## src/rtl/issue_pkg.sv

```systemverilog
// Shared types and instruction-class helpers for the dual-issue stage.
package issue_pkg;

  localparam int unsigned NREG = 16;
  localparam int unsigned OPW  = 4;
  localparam int unsigned RW   = 4;
  localparam int unsigned IMW  = 5;

  localparam logic [OPW-1:0] OP_NOP    = 4'h0;
  localparam logic [OPW-1:0] OP_ADDI   = 4'h2;
  localparam logic [OPW-1:0] OP_LOAD   = 4'hA;
  localparam logic [OPW-1:0] OP_STORE  = 4'hB;
  localparam logic [OPW-1:0] OP_BRANCH = 4'hC;

  typedef struct packed {
    logic [OPW-1:0] op;
    logic [RW-1:0]  des;
    logic [RW-1:0]  s1;
    logic [RW-1:0]  s2;
    logic [IMW-1:0] ime;
  } instr_t;

  function automatic logic writes_rd(instr_t i);
    return !(i.op inside {OP_NOP, OP_STORE, OP_BRANCH}) && (i.des != '0);
  endfunction

  function automatic logic reads_s2(instr_t i);
    return !(i.op inside {OP_ADDI, OP_LOAD});
  endfunction

  function automatic logic is_mem(instr_t i);
    return i.op inside {OP_LOAD, OP_STORE};
  endfunction

  function automatic logic operands_ready(instr_t i, logic [NREG-1:0] busy);
    return !busy[i.s1] && !(reads_s2(i) && busy[i.s2]) && !(writes_rd(i) && busy[i.des]);
  endfunction

  // Younger instruction may not pair with the older one it depends on or shares the mem port with.
  function automatic logic pair_hazard(instr_t o, instr_t y);
    return (writes_rd(o) && ((y.s1 == o.des) || (reads_s2(y) && (y.s2 == o.des)) ||
                             (y.des == o.des))) ||
           (is_mem(o) && is_mem(y));
  endfunction

endpackage

```

## src/rtl/issue_scoreboard.sv

```systemverilog
// Register busy scoreboard: two issue-time set ports, two writeback clear ports.
module issue_scoreboard
  import issue_pkg::*;
(
  input  logic            clk,
  input  logic            rst,
  input  logic            set0_en_i,
  input  logic [RW-1:0]   set0_reg_i,
  input  logic            set1_en_i,
  input  logic [RW-1:0]   set1_reg_i,
  input  logic            clr0_en_i,
  input  logic [RW-1:0]   clr0_reg_i,
  input  logic            clr1_en_i,
  input  logic [RW-1:0]   clr1_reg_i,
  output logic [NREG-1:0] busy_eff_o
);

  logic [NREG-1:0] busy_q, busy_d;
  logic [NREG-1:0] set_mask, clr_mask;

  always_comb begin
    set_mask = '0;
    clr_mask = '0;
    if (set0_en_i) set_mask[set0_reg_i] = 1'b1;
    if (set1_en_i) set_mask[set1_reg_i] = 1'b1;
    if (clr0_en_i) clr_mask[clr0_reg_i] = 1'b1;
    if (clr1_en_i) clr_mask[clr1_reg_i] = 1'b1;
    busy_eff_o = busy_q & ~clr_mask;
    // Set is applied after clear so a same-edge set wins; R0 never tracks.
    busy_d     = busy_eff_o | set_mask;
    busy_d[0]  = 1'b0;
  end

  always_ff @(posedge clk or posedge rst) begin
    if (rst) begin
      busy_q <= '0;
    end else begin
      busy_q <= busy_d;
    end
  end

endmodule

```

## src/rtl/dual_issue_ctrl.sv

```systemverilog
// In-order dual-issue stage: holds a decoded pair and issues 0-2 instructions per cycle.
module dual_issue_ctrl
  import issue_pkg::*;
(
  input  logic           clk,
  input  logic           rst,
  input  logic           in_valid,
  output logic           in_ready,
  input  logic [OPW-1:0] ins_1_op,
  input  logic [RW-1:0]  ins_1_des,
  input  logic [RW-1:0]  ins_1_s1,
  input  logic [RW-1:0]  ins_1_s2,
  input  logic [IMW-1:0] ins_1_ime,
  input  logic [OPW-1:0] ins_2_op,
  input  logic [RW-1:0]  ins_2_des,
  input  logic [RW-1:0]  ins_2_s1,
  input  logic [RW-1:0]  ins_2_s2,
  input  logic [IMW-1:0] ins_2_ime,
  input  logic           wb0_valid,
  input  logic [RW-1:0]  wb0_reg,
  input  logic           wb1_valid,
  input  logic [RW-1:0]  wb1_reg,
  input  logic           iss_stall,
  output logic           iss0_valid,
  output logic [OPW-1:0] iss0_op,
  output logic [RW-1:0]  iss0_des,
  output logic [RW-1:0]  iss0_s1,
  output logic [RW-1:0]  iss0_s2,
  output logic [IMW-1:0] iss0_ime,
  output logic           iss1_valid,
  output logic [OPW-1:0] iss1_op,
  output logic [RW-1:0]  iss1_des,
  output logic [RW-1:0]  iss1_s1,
  output logic [RW-1:0]  iss1_s2,
  output logic [IMW-1:0] iss1_ime
);

  instr_t ins_1, ins_2;
  instr_t a_q, a_d, b_q, b_d;
  logic   a_v_q, a_v_d, b_v_q, b_v_d;
  instr_t iss0_q, iss0_d, iss1_q, iss1_d;
  logic   iss0_v_q, iss0_v_d, iss1_v_q, iss1_v_d;

  logic [NREG-1:0] busy_eff;
  logic            a_iss, b_iss, accept;

  assign ins_1 = '{op: ins_1_op, des: ins_1_des, s1: ins_1_s1, s2: ins_1_s2, ime: ins_1_ime};
  assign ins_2 = '{op: ins_2_op, des: ins_2_des, s1: ins_2_s1, s2: ins_2_s2, ime: ins_2_ime};

  issue_scoreboard u_scoreboard (
    .clk       (clk),
    .rst       (rst),
    .set0_en_i (a_iss & writes_rd(a_q)),
    .set0_reg_i(a_q.des),
    .set1_en_i (b_iss & writes_rd(b_q)),
    .set1_reg_i(b_q.des),
    .clr0_en_i (wb0_valid),
    .clr0_reg_i(wb0_reg),
    .clr1_en_i (wb1_valid),
    .clr1_reg_i(wb1_reg),
    .busy_eff_o(busy_eff)
  );

  always_comb begin
    a_iss = a_v_q & ~iss_stall & operands_ready(a_q, busy_eff);
    b_iss = b_v_q & ~iss_stall & operands_ready(b_q, busy_eff) &
            (a_v_q ? (a_iss & ~pair_hazard(a_q, b_q)) : 1'b1);
    in_ready = ~rst & (~a_v_q | a_iss) & (~b_v_q | b_iss);
    accept   = in_valid & in_ready;

    a_d   = a_q;
    b_d   = b_q;
    a_v_d = a_v_q & ~a_iss;
    b_v_d = b_v_q & ~b_iss;
    if (accept) begin
      a_d   = ins_1;
      a_v_d = (ins_1.op != OP_NOP);
      b_d   = ins_2;
      b_v_d = (ins_2.op != OP_NOP);
    end
    // Keep the oldest pending instruction in slot A.
    if (!a_v_d && b_v_d) begin
      a_d   = b_d;
      a_v_d = 1'b1;
      b_v_d = 1'b0;
    end

    iss0_v_d = a_iss | b_iss;
    iss1_v_d = a_iss & b_iss;
    iss0_d   = iss0_q;
    iss1_d   = iss1_q;
    if (a_iss) begin
      iss0_d = a_q;
    end else if (b_iss) begin
      iss0_d = b_q;
    end
    if (a_iss && b_iss) iss1_d = b_q;
  end

  always_ff @(posedge clk or posedge rst) begin
    if (rst) begin
      a_q      <= '0;
      b_q      <= '0;
      a_v_q    <= 1'b0;
      b_v_q    <= 1'b0;
      iss0_q   <= '0;
      iss1_q   <= '0;
      iss0_v_q <= 1'b0;
      iss1_v_q <= 1'b0;
    end else begin
      a_q      <= a_d;
      b_q      <= b_d;
      a_v_q    <= a_v_d;
      b_v_q    <= b_v_d;
      iss0_q   <= iss0_d;
      iss1_q   <= iss1_d;
      iss0_v_q <= iss0_v_d;
      iss1_v_q <= iss1_v_d;
    end
  end

  assign iss0_valid = iss0_v_q;
  assign iss0_op    = iss0_q.op;
  assign iss0_des   = iss0_q.des;
  assign iss0_s1    = iss0_q.s1;
  assign iss0_s2    = iss0_q.s2;
  assign iss0_ime   = iss0_q.ime;
  assign iss1_valid = iss1_v_q;
  assign iss1_op    = iss1_q.op;
  assign iss1_des   = iss1_q.des;
  assign iss1_s1    = iss1_q.s1;
  assign iss1_s2    = iss1_q.s2;
  assign iss1_ime   = iss1_q.ime;

endmodule

```

## config.mk

```make
export PLATFORM = ihp-sg13g2
export DESIGN_NAME = dual_issue_ctrl
export DESIGN_NICKNAME = d
export VERILOG_FILES = /design/src/rtl/issue_pkg.sv /design/src/rtl/issue_scoreboard.sv /design/src/rtl/dual_issue_ctrl.sv
export SDC_FILE = /design/constraint.sdc
export NUM_CORES = 1
export LEC_CHECK = 0
export BUFFER_PORTS_ARGS = -buffer_cell sg13g2_buf_4
export CAP_MARGIN = 30
export CORE_AREA = 22 22 170 202
export CTS_BUF_LIST = sg13g2_buf_4
export DETAILED_ROUTE_END_ITERATION = 16
export DIE_AREA = 0 0 192 224
export PLACE_DENSITY = 0.71
export SLEW_MARGIN = 20
export SYNTH_ARGS = -nofsm -noshare
export SYNTH_HDL_FRONTEND = slang
export SYNTH_SLANG_ARGS = --single-unit
export TNS_END_PERCENT = 50
```

## constraint.sdc

```tcl
create_clock -name clk -period 4.6 [get_ports clk]
set_input_delay 0.92 -clock clk [delete_from_list [all_inputs] [get_ports clk]]
set_output_delay 0.92 -clock clk [all_outputs]
set_load 0.005 [all_outputs]
```

==> impl_metrics.csv, run 1 <==
group,metric,value,unit
min_path,holdCritPathClass,"flop to flop",
timing,tns,0,ns
cells_and_area,antenna_cells_inserted,0,
timing,tightest_slew,0.6865,ns
cells_and_area,final_util,54.75,%
synthesis,fraction_of_synthesized_area_in_multiplexers,18.75,%
floorplanning,initial_utilization,49.12,%
critical_path,cp_max_fo,8,
synthesis,synth_compound_area_share,10.38,%
critical_path,endpoint_kind,"primary output",
synthesis,synth_area,12900,sq um
cells_and_area,finalNetCount,963,
critical_path,crit-reg2reg-capture,"b_q[12]$_DFF_PP0_",
critical_path,timing.critical_path.required,3.68,ns
cells_and_area,layout.filler_cells,1457,
critical_path,worst_r2r_startpoint,"a_q[11]$_DFFE_PP0P_",
placed_design,dp_hpwl,24.46,mm
power_and_ir_drop,design_power_total,4.057,mW
detailed_routing,routed_metal3_length,13.18,mm
grt,grt_pass1_wl,46.71,mm
clock_network,postCtsSetupBuffers,0,
synthesis,synth_area_leaders,"sg13g2_dfrbpq_1, sg13g2_mux2_1, sg13g2_nor2_1",
detailed_routing,detailed_route_wire_length_per_cell,33.24,microns
detailed_routing,ant_nets,0,
timing,final_hold_viol_count,0,
critical_path,worstRegToRegCells,11,
critical_path,timing.critical_path.from_type,"input port",
floorplanning,die-height,224,microns
critical_path,critPathArrivalTime,2.99,ns
placed_design,port-buffer-count,100,
placed_design,placedCellCount,888,
timing,layout_worst_path_cycle_share,84.98,%
power_and_ir_drop,p_per_area,282.2,nW/um^2
clock_network,cts_max_path_buffers,2,
floorplanning,fp.dieArea,43010,sq um
synthesis,sequential_area_share_after_synthesis,39.11,%
synthesis,yosys_register_bits,103,
clock_network,ctsHoldBuffers,0,
detailed_routing,detailedRoute.firstPassIterationCount,5,
cells_and_area,drive_above_1_share,14.11,%
min_path,hold_path_startpoint,"iss1_ime[0]$_DFFE_PP0P_",
timing,timing.max_slew.rel_slack,72.62,%
synthesis,yosysWarningCount,1,
floorplanning,rows,47,
timing,setup_viol,0,
timing,fin_worst_skew,0.01218,ns
floorplanning,floorplan.io_pins,101,
run_status,failed_checks,"max-fanout violations",
power_and_ir_drop,power.ir.vdd_worst,4.457,mV
clock_network,clock_tree.htree_level_count,4,
detailed_routing,route.detailed.drc,0,
timing,rsz_0062_raised_after_global_routing,"no",
timing,fmax,0.2558,GHz
synthesis,syn-num-nets,852,
synthesis,largest_family_of_logic_cells_by_synthesized_area,"simple AND/OR/NAND/NOR gates",
timing,period_needed,3.909,ns
detailed_routing,metal2_layer_wirelength_in_the_final_routing,14.75,mm
synthesis,yosysTopAreaCellShare,39.11,%
synthesis,synth.largest_area_cell,"sg13g2_dfrbpq_1",
critical_path,cp-endpoint,"in_ready",
clock_network,resized_after_cts,0,
timing,slew_violations,0,
grt,overall_overflow_remaining_after_global_route,0,
synthesis,synth-xor-area-share,1.688,%
clock_network,numCtsBuffers,17,
floorplanning,standard_cell_core_area,26270,sq um
floorplanning,die_w,192,microns
cells_and_area,syn2layout_area_growth,11.45,%
critical_path,worst-setup-path-type,"input port to primary output",
detailed_routing,detail_route.iter0.violations,471,
run_status,outcome,"finished with violations",
clock_network,clkTransAtPathRegs,0.06,ns
critical_path,timing.reg2reg.setup_slack,1.74,ns
run,drv.max_cap_violation_count,0,
power_and_ir_drop,power.leakage,824.0,nW
detailed_routing,detail_route.vias_per_cell,7.176,
cells_and_area,layoutNonFillerInstCount,914,
synthesis,synth.avg_cell_area,16.21,sq um
clock_network,cts_tree,"built",
grt,largest_net_degree_at_the_start_of_global_routing,17,
grt,first_global_vias,6664,
grt,grt_antenna_before_repair,0,
timing,fanout_violations,1,
placed_design,finalWeightedCongestion,0.5655,
synthesis,synth-simple-area-share,21.63,%
clock_network,insertion_delay,0.30,ns
grt,globalRouteTotalUtil,9.394,%
detailed_routing,vias,6559,
synthesis,netlist_instances,796,
clock_network,clock_tree.root_cell,"sg13g2_buf_4",
floorplanning,tapCellCount,0,
critical_path,setup.worst_path.start,"wb1_reg[3]",
synthesis,ys_types,35,
detailed_routing,metal4_length,2.303,mm
clock_network,cts_num_sinks,103,
detailed_routing,postRouteWirelength,30.38,mm
worst max-delay path, stage by stage:
cell	delay, ns
sg13g2_buf_4	0.06
sg13g2_buf_1	0.15
sg13g2_and2_1	0.12
sg13g2_a221oi_1	0.57
sg13g2_or3_1	0.26
sg13g2_o21ai_1	0.06
sg13g2_nor4_1	0.22
sg13g2_a22oi_1	0.18
sg13g2_nand2_1	0.12
sg13g2_a22oi_1	0.13
sg13g2_and2_1	0.12
sg13g2_buf_4	0.08
kinds of logic (layout without fill, tap and decap cells):
kind of cell,Yosys count,in the layout
xor gates and xnor gates,15,15
and+or+nand+nor,296,296
muxes,130,130
AOI/OAI and AO/OA,122,122
buffers and inverters,130,248
DFF,103,103
stage by stage:
step / cell area, sq um / setup slack [ns] / hold slack [ns]
after floorplan: 12900 / 0.9721 / 0.3070
after global routing: 14380 / 0.6011 / 0.3415
after CTS: 14380 / 0.7539 / 0.3305
after detailed placement: 14080 / 0.7031 / 0.3135
final: 14380 / 0.6910 / 0.3258
after global placement: 14080 / 0.7864 / 0.3128
cells in the final DEF (no fill, tap or decap), types with 5 or more instances in the layout:
cell type and instances:
sg13g2_a22oi_1 11, sg13g2_nor4_1 17, sg13g2_xnor2_1 5, sg13g2_a21oi_1 29
sg13g2_buf_1 82, sg13g2_or2_1 10, sg13g2_nor3_1 58, sg13g2_dfrbpq_1 103
sg13g2_and3_1 5, sg13g2_or3_1 10, sg13g2_nand2b_1 12, sg13g2_nand4_1 5
sg13g2_or4_1 19, sg13g2_a21o_1 6, sg13g2_mux2_1 127, sg13g2_buf_4 117
sg13g2_nand3_1 10, sg13g2_a221oi_1 35, sg13g2_nor2_1 74, sg13g2_xor2_1 10
sg13g2_nor2b_1 19, sg13g2_nand2_1 23, sg13g2_and2_1 15, sg13g2_inv_1 47
sg13g2_o21ai_1 41, sg13g2_nand3b_1 6
Yosys cell counts:
library cell / number
sg13g2_buf_2: 15
sg13g2_inv_1: 38
sg13g2_dfrbpq_1: 103
sg13g2_a21o_1: 6
sg13g2_nand3_1: 10
sg13g2_buf_1: 62
sg13g2_nand2_1: 23
sg13g2_nand3b_1: 6
sg13g2_a221oi_1: 35
sg13g2_nand2b_1: 12
sg13g2_or2_1: 10
sg13g2_mux2_1: 127
sg13g2_xor2_1: 10
sg13g2_and2_1: 15
sg13g2_nor2_2: 3
sg13g2_or3_1: 10
sg13g2_nand4_1: 5
sg13g2_o21ai_1: 41
sg13g2_nor2b_1: 19
sg13g2_nand2_2: 1
sg13g2_nor4_1: 17
sg13g2_or4_1: 19
sg13g2_nand2b_2: 3
sg13g2_mux4_1: 3
sg13g2_and3_1: 5
sg13g2_a21oi_1: 29
sg13g2_nor3_1: 58
sg13g2_a22oi_1: 11
sg13g2_buf_8: 2
sg13g2_xnor2_1: 5
sg13g2_buf_4: 11
sg13g2_nor3_2: 3
sg13g2_nor2_1: 74
sg13g2_and4_1: 3
sg13g2_buf_16: 2
layer usage:
layer	GRT usage, %	part of all wire (%)
Metal2	23.13	49
Metal3	14.53	43
Metal4	0.9009	7.6
Metal5	0	0.47
worst min path at each step:
stage,end,cells past startpoint
after CTS,iss1_des[0]$_DFFE_PP0P_,1
after global placement,iss1_ime[1]$_DFFE_PP0P_,1
after global routing,iss1_s1[2]$_DFFE_PP0P_,1
final,iss1_ime[0]$_DFFE_PP0P_,1
after floorplan,iss1_des[3]$_DFFE_PP0P_,1
after detailed placement,iss1_s1[1]$_DFFE_PP0P_,1
cell type report:
class                   instances  area (sq um)  area share [%]
flip-flops and latches        103          5046           35.09
clock buffers                  17         246.8           1.716
clock inverters                 9         48.99          0.3407
inverters                      38         206.8           1.438
multi-input cells             563          6766           47.05
repair buffers                184          2065           14.36
flip-flops by register name, summed over array words and instances (netlist names), 4 cells and up:
signal and count:
iss1_s1 4, iss1_des 4, iss1_ime 5, b_q 21, u_scoreboard.busy_q 15, iss0_op 4
iss1_s2 4, iss0_des 4, iss0_s2 4, iss1_op 4, iss0_s1 4, iss0_ime 5
a_q 21
where the power goes:
| part | total, mW | internal (mW) | switching [mW] |
|---|---|---|---|
| clock | 0.346 | 0.141 | 0.203 |
| sequential | 1.96 | 1.72 | 0.242 |
| combinational | 1.75 | 0.834 | 0.921 |
No activity file was read; power rests on OpenSTA's default activity.
==> run 2: changes to the inputs <==
- ABC_AREA: default -> 1
- CORE_AREA: 22 22 170 202 -> 22 22 163 194
- DIE_AREA: 0 0 192 224 -> 0 0 185 216
- clock period: 4.6 -> 3.79 ns (I/O delays scaled with it)
==> impl_metrics.csv, run 2 <==
group,metric,value,unit
power_and_ir_drop,power_switching,1.673,mW
run_status,failed_checks,"max-fanout violations",
critical_path,cpMaxStageDelayCell,"sg13g2_nor2b_1",
grt,grt.metal3_usage,14.06,%
clock_network,resized_after_cts,0,
clock_network,ctsHoldBuffers,0,
timing,fin_worst_skew,0.008631,ns
synthesis,synth_compound_area_share,9.908,%
detailed_routing,ant_nets,0,
cells_and_area,final_util,55.98,%
critical_path,cp_cell_sequence,"buf_4 > nor2b_1 > nand2_1 > nand2_2 > inv_1 > nand2_1 > o21ai_1 > nor2_1 > nor2b_1 > nor2_1 > nand2_1 > nand2_1 > nand2_1 > nor2b_1 > nand2_2 > nand2_2 > inv_1 > nor2b_1 > buf_4",
floorplanning,standard_cell_core_area,23920,sq um
min_path,holdCritPathClass,"flop to flop",
synthesis,largest_family_of_logic_cells_by_synthesized_area,"simple AND/OR/NAND/NOR gates",
floorplanning,initial_utilization,48.68,%
critical_path,critPathArrivalTime,2.48,ns
grt,grt_antenna_before_repair,0,
timing,fin_hold_ws,0.2937,ns
clock_network,cts_tree,"built",
critical_path,worst-path-stages,19,
detailed_routing,route.detailed.drc,0,
timing,period_needed,3.234,ns
detailed_routing,detailed_route_wire_length_per_cell,27.52,microns
power_and_ir_drop,p_per_area,348.3,nW/um^2
critical_path,cpLargestDelayFamily,"simple AND/OR/NAND/NOR gates",
synthesis,synth.largest_area_cell,"sg13g2_dfrbpq_1",
synthesis,fraction_of_synthesized_area_in_multiplexers,0,%
synthesis,most_common_library_cells_after_synthesis,"sg13g2_nand2_1, sg13g2_dfrbpq_1, sg13g2_nand3_1, sg13g2_nor2_1, sg13g2_inv_1",
grt,most_congested_layer_reported_by_global_routing,"Metal2",
synthesis,ys_types,28,
run_status,outcome,"finished with violations",
detailed_routing,postRouteWirelength,28.37,mm
timing,setup_viol,0,
grt,grt_pass1_wl,43.57,mm
synthesis,synth.avg_cell_area,13.09,sq um
critical_path,path_common_cell,"sg13g2_nand2_1",
run,drv.max_cap_violation_count,0,
synthesis,yosysTopAreaCellShare,43.32,%
timing,fanout_violations,1,
synthesis,sequential_area_share_after_synthesis,43.32,%
grt,globalRouteTotalUtil,9.637,%
cells_and_area,most_common_cell_after_layout_fill_and_taps_aside,"sg13g2_nand2_1",
critical_path,highest_cell_delay_on_the_worst_timing_path,0.18,ns
timing,tns,0,ns
critical_path,cp-endpoint,"in_ready",
power_and_ir_drop,power.ir.vdd_worst,7.002,mV
critical_path,endpoint_kind,"primary output",
placed_design,dpl_worst_slack,0.5040,ns
floorplanning,die_w,185,microns
timing,timing.max_slew.rel_slack,84.13,%
synthesis,yosys_register_bits,103,
floorplanning,rows,45,
placed_design,post_place_cell_area,13100,sq um
synthesis,post-synth-top-count-cell,"sg13g2_nand2_1",
floorplanning,fp.dieArea,39960,sq um
timing,final_hold_viol_count,0,
clock_network,insertion_delay,0.30,ns
timing,layout_worst_path_cycle_share,85.33,%
clock_network,numCtsBuffers,17,
detailed_routing,detailedRoute.firstPassIterationCount,4,
grt,grt.metal4_usage,0.1542,%
critical_path,worstRegToRegCells,17,
detailed_routing,detail_route.vias_per_cell,6.232,
cells_and_area,layout_common_cells,"sg13g2_nand2_1, sg13g2_buf_4, sg13g2_dfrbpq_1",
power_and_ir_drop,p_comb_share,40.6,%
clock_network,clock_tree.root_cell,"sg13g2_buf_4",
power_and_ir_drop,power.switching_fraction,35.86,%
cells_and_area,antenna_cells_inserted,0,
synthesis,synth-simple-area-share,37.45,%
grt,overall_overflow_remaining_after_global_route,0,
placed_design,port-buffer-count,100,
grt,groute.layer.metal2.usage,25.53,%
timing,tightest_slew,0.3979,ns
placed_design,finalWeightedCongestion,0.5650,
clock_network,postCtsSetupBuffers,0,
floorplanning,die-height,216,microns
cells_and_area,finished_cell_area,13390,sq um
critical_path,setup.worst_path.start,"wb1_reg[3]",
critical_path,cp_max_fo,8,
synthesis,syn-num-nets,946,
synthesis,netlist_instances,890,
clock_network,cts_max_path_buffers,2,
critical_path,timing.critical_path.required,3.03,ns
timing,fmax,0.3092,GHz
synthesis,synth-xor-area-share,1.620,%
synthesis,yosysWarningCount,1,
critical_path,worst-path-buf-inv,4,
timing,pnr_worst_setup_slack,0.5559,ns
timing,slew_violations,0,
clock_network,clkTransAtPathRegs,0.05,ns
synthesis,synth_area,11650,sq um
cells_and_area,finalNetCount,1080,
cells_and_area,biggestRegsByFlops,"a_q: 21 flops, b_q: 21 flops, u_scoreboard.busy_q: 15 flops",
critical_path,worst-setup-path-type,"input port to primary output",
synthesis,synth_area_leaders,"sg13g2_dfrbpq_1, sg13g2_nand2_1, sg13g2_nand3_1",
critical_path,crit-reg2reg-capture,"a_q[13]$_DFFE_PP0P_",
power_and_ir_drop,clockPowerShare,8.8,%
critical_path,timing.reg2reg.setup_slack,1.16,ns
critical_path,timing.critical_path.from_type,"input port",
cells_and_area,syn2layout_area_growth,14.99,%
power_and_ir_drop,power.leakage,712.0,nW
clock_network,cts_num_sinks,103,
cells_and_area,drive_above_1_share,16.20,%
clock_network,clock_tree.htree_level_count,4,
grt,first_global_vias,6326,
detailed_routing,detail_route.iter0.violations,472,
floorplanning,tapCellCount,0,
synthesis,synth_top_flop_cell,"sg13g2_dfrbpq_1",
placed_design,dp_hpwl,23.57,mm
critical_path,worst_r2r_startpoint,"a_q[13]$_DFFE_PP0P_",
grt,largest_net_degree_at_the_start_of_global_routing,17,
power_and_ir_drop,seq_power_share,50.5,%
floorplanning,floorplan.io_pins,101,
power_and_ir_drop,intPower,2.992,mW
detailed_routing,vias,6425,
timing,rsz_0062_raised_after_global_routing,"no",
-- run 2: cell count changes after synthesis, sizes merged, moves of 34 or more --
| cell | before | now |
|---|---|---|
| nand2 | 24 | 255 |
| mux2 | 127 | 0 |
| a221oi | 35 | 1 |
| nor3 | 61 | 9 |
| buf | 92 | 50 |
| nand3 | 10 | 98 |
| inv | 38 | 74 |
| a21oi | 29 | 64 |
-- run 2: worst reg2reg max path, delay by kind of cell, from the launching register on --
kind	cells	stage delay [ns]
compound gates	3	0.35
flops	1	0.37
simple gates	11	1.27
buf+inv	3	0.54
-- run 2: area by class of cell --
| type | count | area (sq um) |
|---|---|---|
| Clock inverter | 9 | 48.99 |
| Multi-Input combinational cell | 663 | 5704 |
| Timing Repair Buffer | 165 | 1925 |
| Inverter | 74 | 420.9 |
| Fill cell | 1432 | 10530 |
| Clock buffer | 17 | 246.8 |
| Sequential cell | 103 | 5046 |
-- run 2: cell families after synthesis --
kind of cell | Yosys count
buf+inv | 124
flops | 103
compound gates | 124
simple gates | 526
xor+xnor | 13
-- run 2: worst min-delay path by stage --
stage / from / end / depth (start not counted)
6_report: iss1_s2[3]$_DFFE_PP0P_ / iss1_s2[3]$_DFFE_PP0P_ / 2
5_1_grt: iss1_ime[1]$_DFFE_PP0P_ / iss1_ime[1]$_DFFE_PP0P_ / 2
4_1_cts: iss1_s2[3]$_DFFE_PP0P_ / iss1_s2[3]$_DFFE_PP0P_ / 2
3_5_place_dp: iss1_op[1]$_DFFE_PP0P_ / iss1_op[1]$_DFFE_PP0P_ / 2
3_3_place_gp: iss1_s2[3]$_DFFE_PP0P_ / iss1_s2[3]$_DFFE_PP0P_ / 2
2_1_floorplan: iss1_des[0]$_DFFE_PP0P_ / iss1_des[0]$_DFFE_PP0P_ / 2
-- run 2: routing by layer --
metal / wire length, microns / vias up / share of wire (%)
Metal5: 44 / - / 0.16
Metal4: 2291 / 5 / 8.1
Metal3: 11720 / 251 / 41
Metal2: 14320 / 2922 / 50
Metal1: - / 3247 / -
-- run 2: per-stage QoR --
step,cells,power (mW)
after global placement,1005,4.246
after detailed placement,1005,4.262
after floorplan,890,3.560
after global routing,1031,4.969
final,1031,4.665
after CTS,1031,4.673
-- run 2: power groups by stage --
| stage | combinational (mW) | clock (mW) | sequential [mW] |
|---|---|---|---|
| 2_1_floorplan | 1.33 | 0 | 2.23 |
| 3_3_place_gp | 1.87 | 0 | 2.38 |
| 3_5_place_dp | 1.88 | 0 | 2.38 |
| 4_1_cts | 1.89 | 0.422 | 2.36 |
| 5_1_grt | 2.11 | 0.460 | 2.40 |
| 6_report | 1.90 | 0.412 | 2.36 |
==> run 3: changes to the inputs <==
- CORE_AREA: 22 22 163 194 -> 22 22 194 163
- DIE_AREA: 0 0 185 216 -> 0 0 216 185
==> impl_metrics.csv, run 3 (synthesized netlist as in run 2, its figures left out) <==
group,metric,value,unit
critical_path,critPathArrivalTime,2.39,ns
cells_and_area,final_util,55.68,%
placed_design,placedCellCount,1004,
grt,largest_net_degree_at_the_start_of_global_routing,17,
floorplanning,initial_utilization,48.46,%
power_and_ir_drop,intPower,2.989,mW
floorplanning,tapCellCount,0,
timing,tightest_slew,0.3476,ns
cells_and_area,biggestRegsByFlops,"a_q: 21 flops, b_q: 21 flops, u_scoreboard.busy_q: 15 flops",
power_and_ir_drop,p_comb_share,40.4,%
placed_design,finalWeightedCongestion,0.5464,
clock_network,cts_tree,"built",
clock_network,resized_after_cts,0,
critical_path,timing.critical_path.from_type,"input port",
run,drv.max_cap_violation_count,0,
cells_and_area,layout.filler_cells,1429,
critical_path,setup.worst_path.start,"wb1_reg[3]",
run_status,outcome,"finished with violations",
timing,rsz_0062_raised_after_global_routing,"no",
clock_network,numCtsBuffers,17,
detailed_routing,vias,6268,
clock_network,ctsHoldBuffers,0,
power_and_ir_drop,power.leakage,720.1,nW
power_and_ir_drop,power.switching_fraction,35.26,%
detailed_routing,detail_route.iter0.violations,264,
critical_path,worst_r2r_startpoint,"a_q[14]$_DFFE_PP0P_",
timing,tns,0,ns
clock_network,cts_num_sinks,103,
floorplanning,floorplan.io_pins,101,
floorplanning,standard_cell_core_area,24030,sq um
clock_network,insertion_delay,0.30,ns
power_and_ir_drop,seq_power_share,50.9,%
power_and_ir_drop,clockPowerShare,8.7,%
floorplanning,fp.dieArea,39960,sq um
floorplanning,rows,37,
clock_network,cts_max_path_buffers,2,
detailed_routing,ant_nets,0,
power_and_ir_drop,design_power_total,4.618,mW
detailed_routing,route.detailed.drc,0,
timing,fin_hold_ws,0.2953,ns
timing,setup_viol,0,
cells_and_area,layout_common_cells,"sg13g2_nand2_1, sg13g2_buf_4, sg13g2_dfrbpq_1",
critical_path,endpoint_kind,"primary output",
placed_design,post_place_cell_area,13090,sq um
grt,grt_pass1_wl,41.72,mm
timing,final_hold_viol_count,0,
timing,pnr_worst_setup_slack,0.6432,ns
timing,period_needed,3.147,ns
grt,globalRouteTotalUtil,9.142,%
cells_and_area,syn2layout_area_growth,14.91,%
critical_path,timing.critical_path.required,3.03,ns
critical_path,cp-endpoint,"in_ready",
power_and_ir_drop,p_per_area,345.1,nW/um^2
detailed_routing,detail_route.vias_per_cell,6.085,
grt,grt_antenna_before_repair,0,
grt,first_global_vias,6425,
cells_and_area,finalNetCount,1079,
timing,fin_worst_skew,0.01132,ns
detailed_routing,postRouteWirelength,27.04,mm
cells_and_area,most_common_cell_after_layout_fill_and_taps_aside,"sg13g2_nand2_1",
floorplanning,die_w,216,microns
critical_path,crit-reg2reg-capture,"a_q[6]$_DFFE_PP0P_",
placed_design,dp_hpwl,22.27,mm
power_and_ir_drop,power_switching,1.629,mW
power_and_ir_drop,power.ir.vdd_worst,3.686,mV
placed_design,port-buffer-count,100,
critical_path,worst-setup-path-type,"input port to primary output",
cells_and_area,finished_cell_area,13380,sq um
critical_path,timing.reg2reg.setup_slack,1.06,ns
run_status,failed_checks,"max-fanout violations",
timing,fanout_violations,1,
cells_and_area,layoutNonFillerInstCount,1030,
clock_network,clock_tree.root_cell,"sg13g2_buf_4",
clock_network,postCtsSetupBuffers,0,
floorplanning,die-height,185,microns
timing,fmax,0.3178,GHz
placed_design,dpl_worst_slack,0.5544,ns
cells_and_area,drive_above_1_share,16.12,%
min_path,holdCritPathClass,"flop to flop",
critical_path,worstRegToRegCells,22,
detailed_routing,detailedRoute.firstPassIterationCount,4,
grt,overall_overflow_remaining_after_global_route,0,
clock_network,clkTransAtPathRegs,0.05,ns
detailed_routing,detailed_route_wire_length_per_cell,26.25,microns
timing,timing.max_slew.rel_slack,86.14,%
clock_network,clock_tree.htree_level_count,4,
timing,layout_worst_path_cycle_share,83.03,%
cells_and_area,antenna_cells_inserted,0,
timing,slew_violations,0,
critical_path,cp_max_fo,5,
==> run 3: cell types whose count changed in the layout (fill, tap and decap cells not counted), sizes merged <==
cell | previous run | this run
buf | 182 | 181
==> run 3: worst max-delay path, cell delays in order <==
cell and delay (ns):
sg13g2_buf_4 0.07, sg13g2_nor2b_1 0.18, sg13g2_nand2_1 0.12, sg13g2_nand2_2 0.11, sg13g2_o21ai_1 0.09, sg13g2_nor2_1 0.08
sg13g2_nor2b_1 0.04, sg13g2_nor2_1 0.08, sg13g2_nand2_1 0.07, sg13g2_nand2_1 0.04, sg13g2_nand3_1 0.22, sg13g2_nand2_2 0.12
sg13g2_nand2_2 0.08, sg13g2_nand2_2 0.07, sg13g2_inv_1 0.06, sg13g2_nor2b_1 0.08, sg13g2_buf_4 0.11
==> run 3: how the worst min path moves through the flow <==
stage,to,slack (ns),cells after the start,startpoint
finish,iss1_ime[1]$_DFFE_PP0P_,0.30,2,iss1_ime[1]$_DFFE_PP0P_
global route,iss1_ime[1]$_DFFE_PP0P_,0.31,2,iss1_ime[1]$_DFFE_PP0P_
CTS,iss1_ime[1]$_DFFE_PP0P_,0.30,2,iss1_ime[1]$_DFFE_PP0P_
detailed placement,iss1_ime[1]$_DFFE_PP0P_,0.29,2,iss1_ime[1]$_DFFE_PP0P_
global placement,iss1_ime[2]$_DFFE_PP0P_,0.28,2,iss1_ime[2]$_DFFE_PP0P_
floorplan,iss1_des[0]$_DFFE_PP0P_,0.28,2,iss1_des[0]$_DFFE_PP0P_
==> run 3: power groups by stage <==
stage                     Sequential [mW]  Clock [mW]  Combinational, mW
after global placement               2.38           0               1.83
final                                2.35       0.402               1.87
after global routing                 2.39       0.453               2.08
after detailed placement             2.37           0               1.85
after CTS                            2.35       0.413               1.86
after floorplan                      2.23           0               1.33
==> run 3: layout make-up <==
class / instances / area (sq um) / area share (%)
inverter: 74 / 420.9 / 3.145
clock inverter: 9 / 48.99 / 0.3661
sequential: 103 / 5046 / 37.70
multi-input combinational: 663 / 5704 / 42.62
timing repair buffer: 164 / 1916 / 14.32
clock buffer: 17 / 246.8 / 1.844
==> run 3: per-layer routing <==
layer / part of all wire, % / wire length [microns] / track usage (%)
Metal5: 0.23 / 61 / 0
Metal4: 3.6 / 963 / 0
Metal3: 52 / 14110 / 16.98
Metal2: 44 / 11900 / 19.86
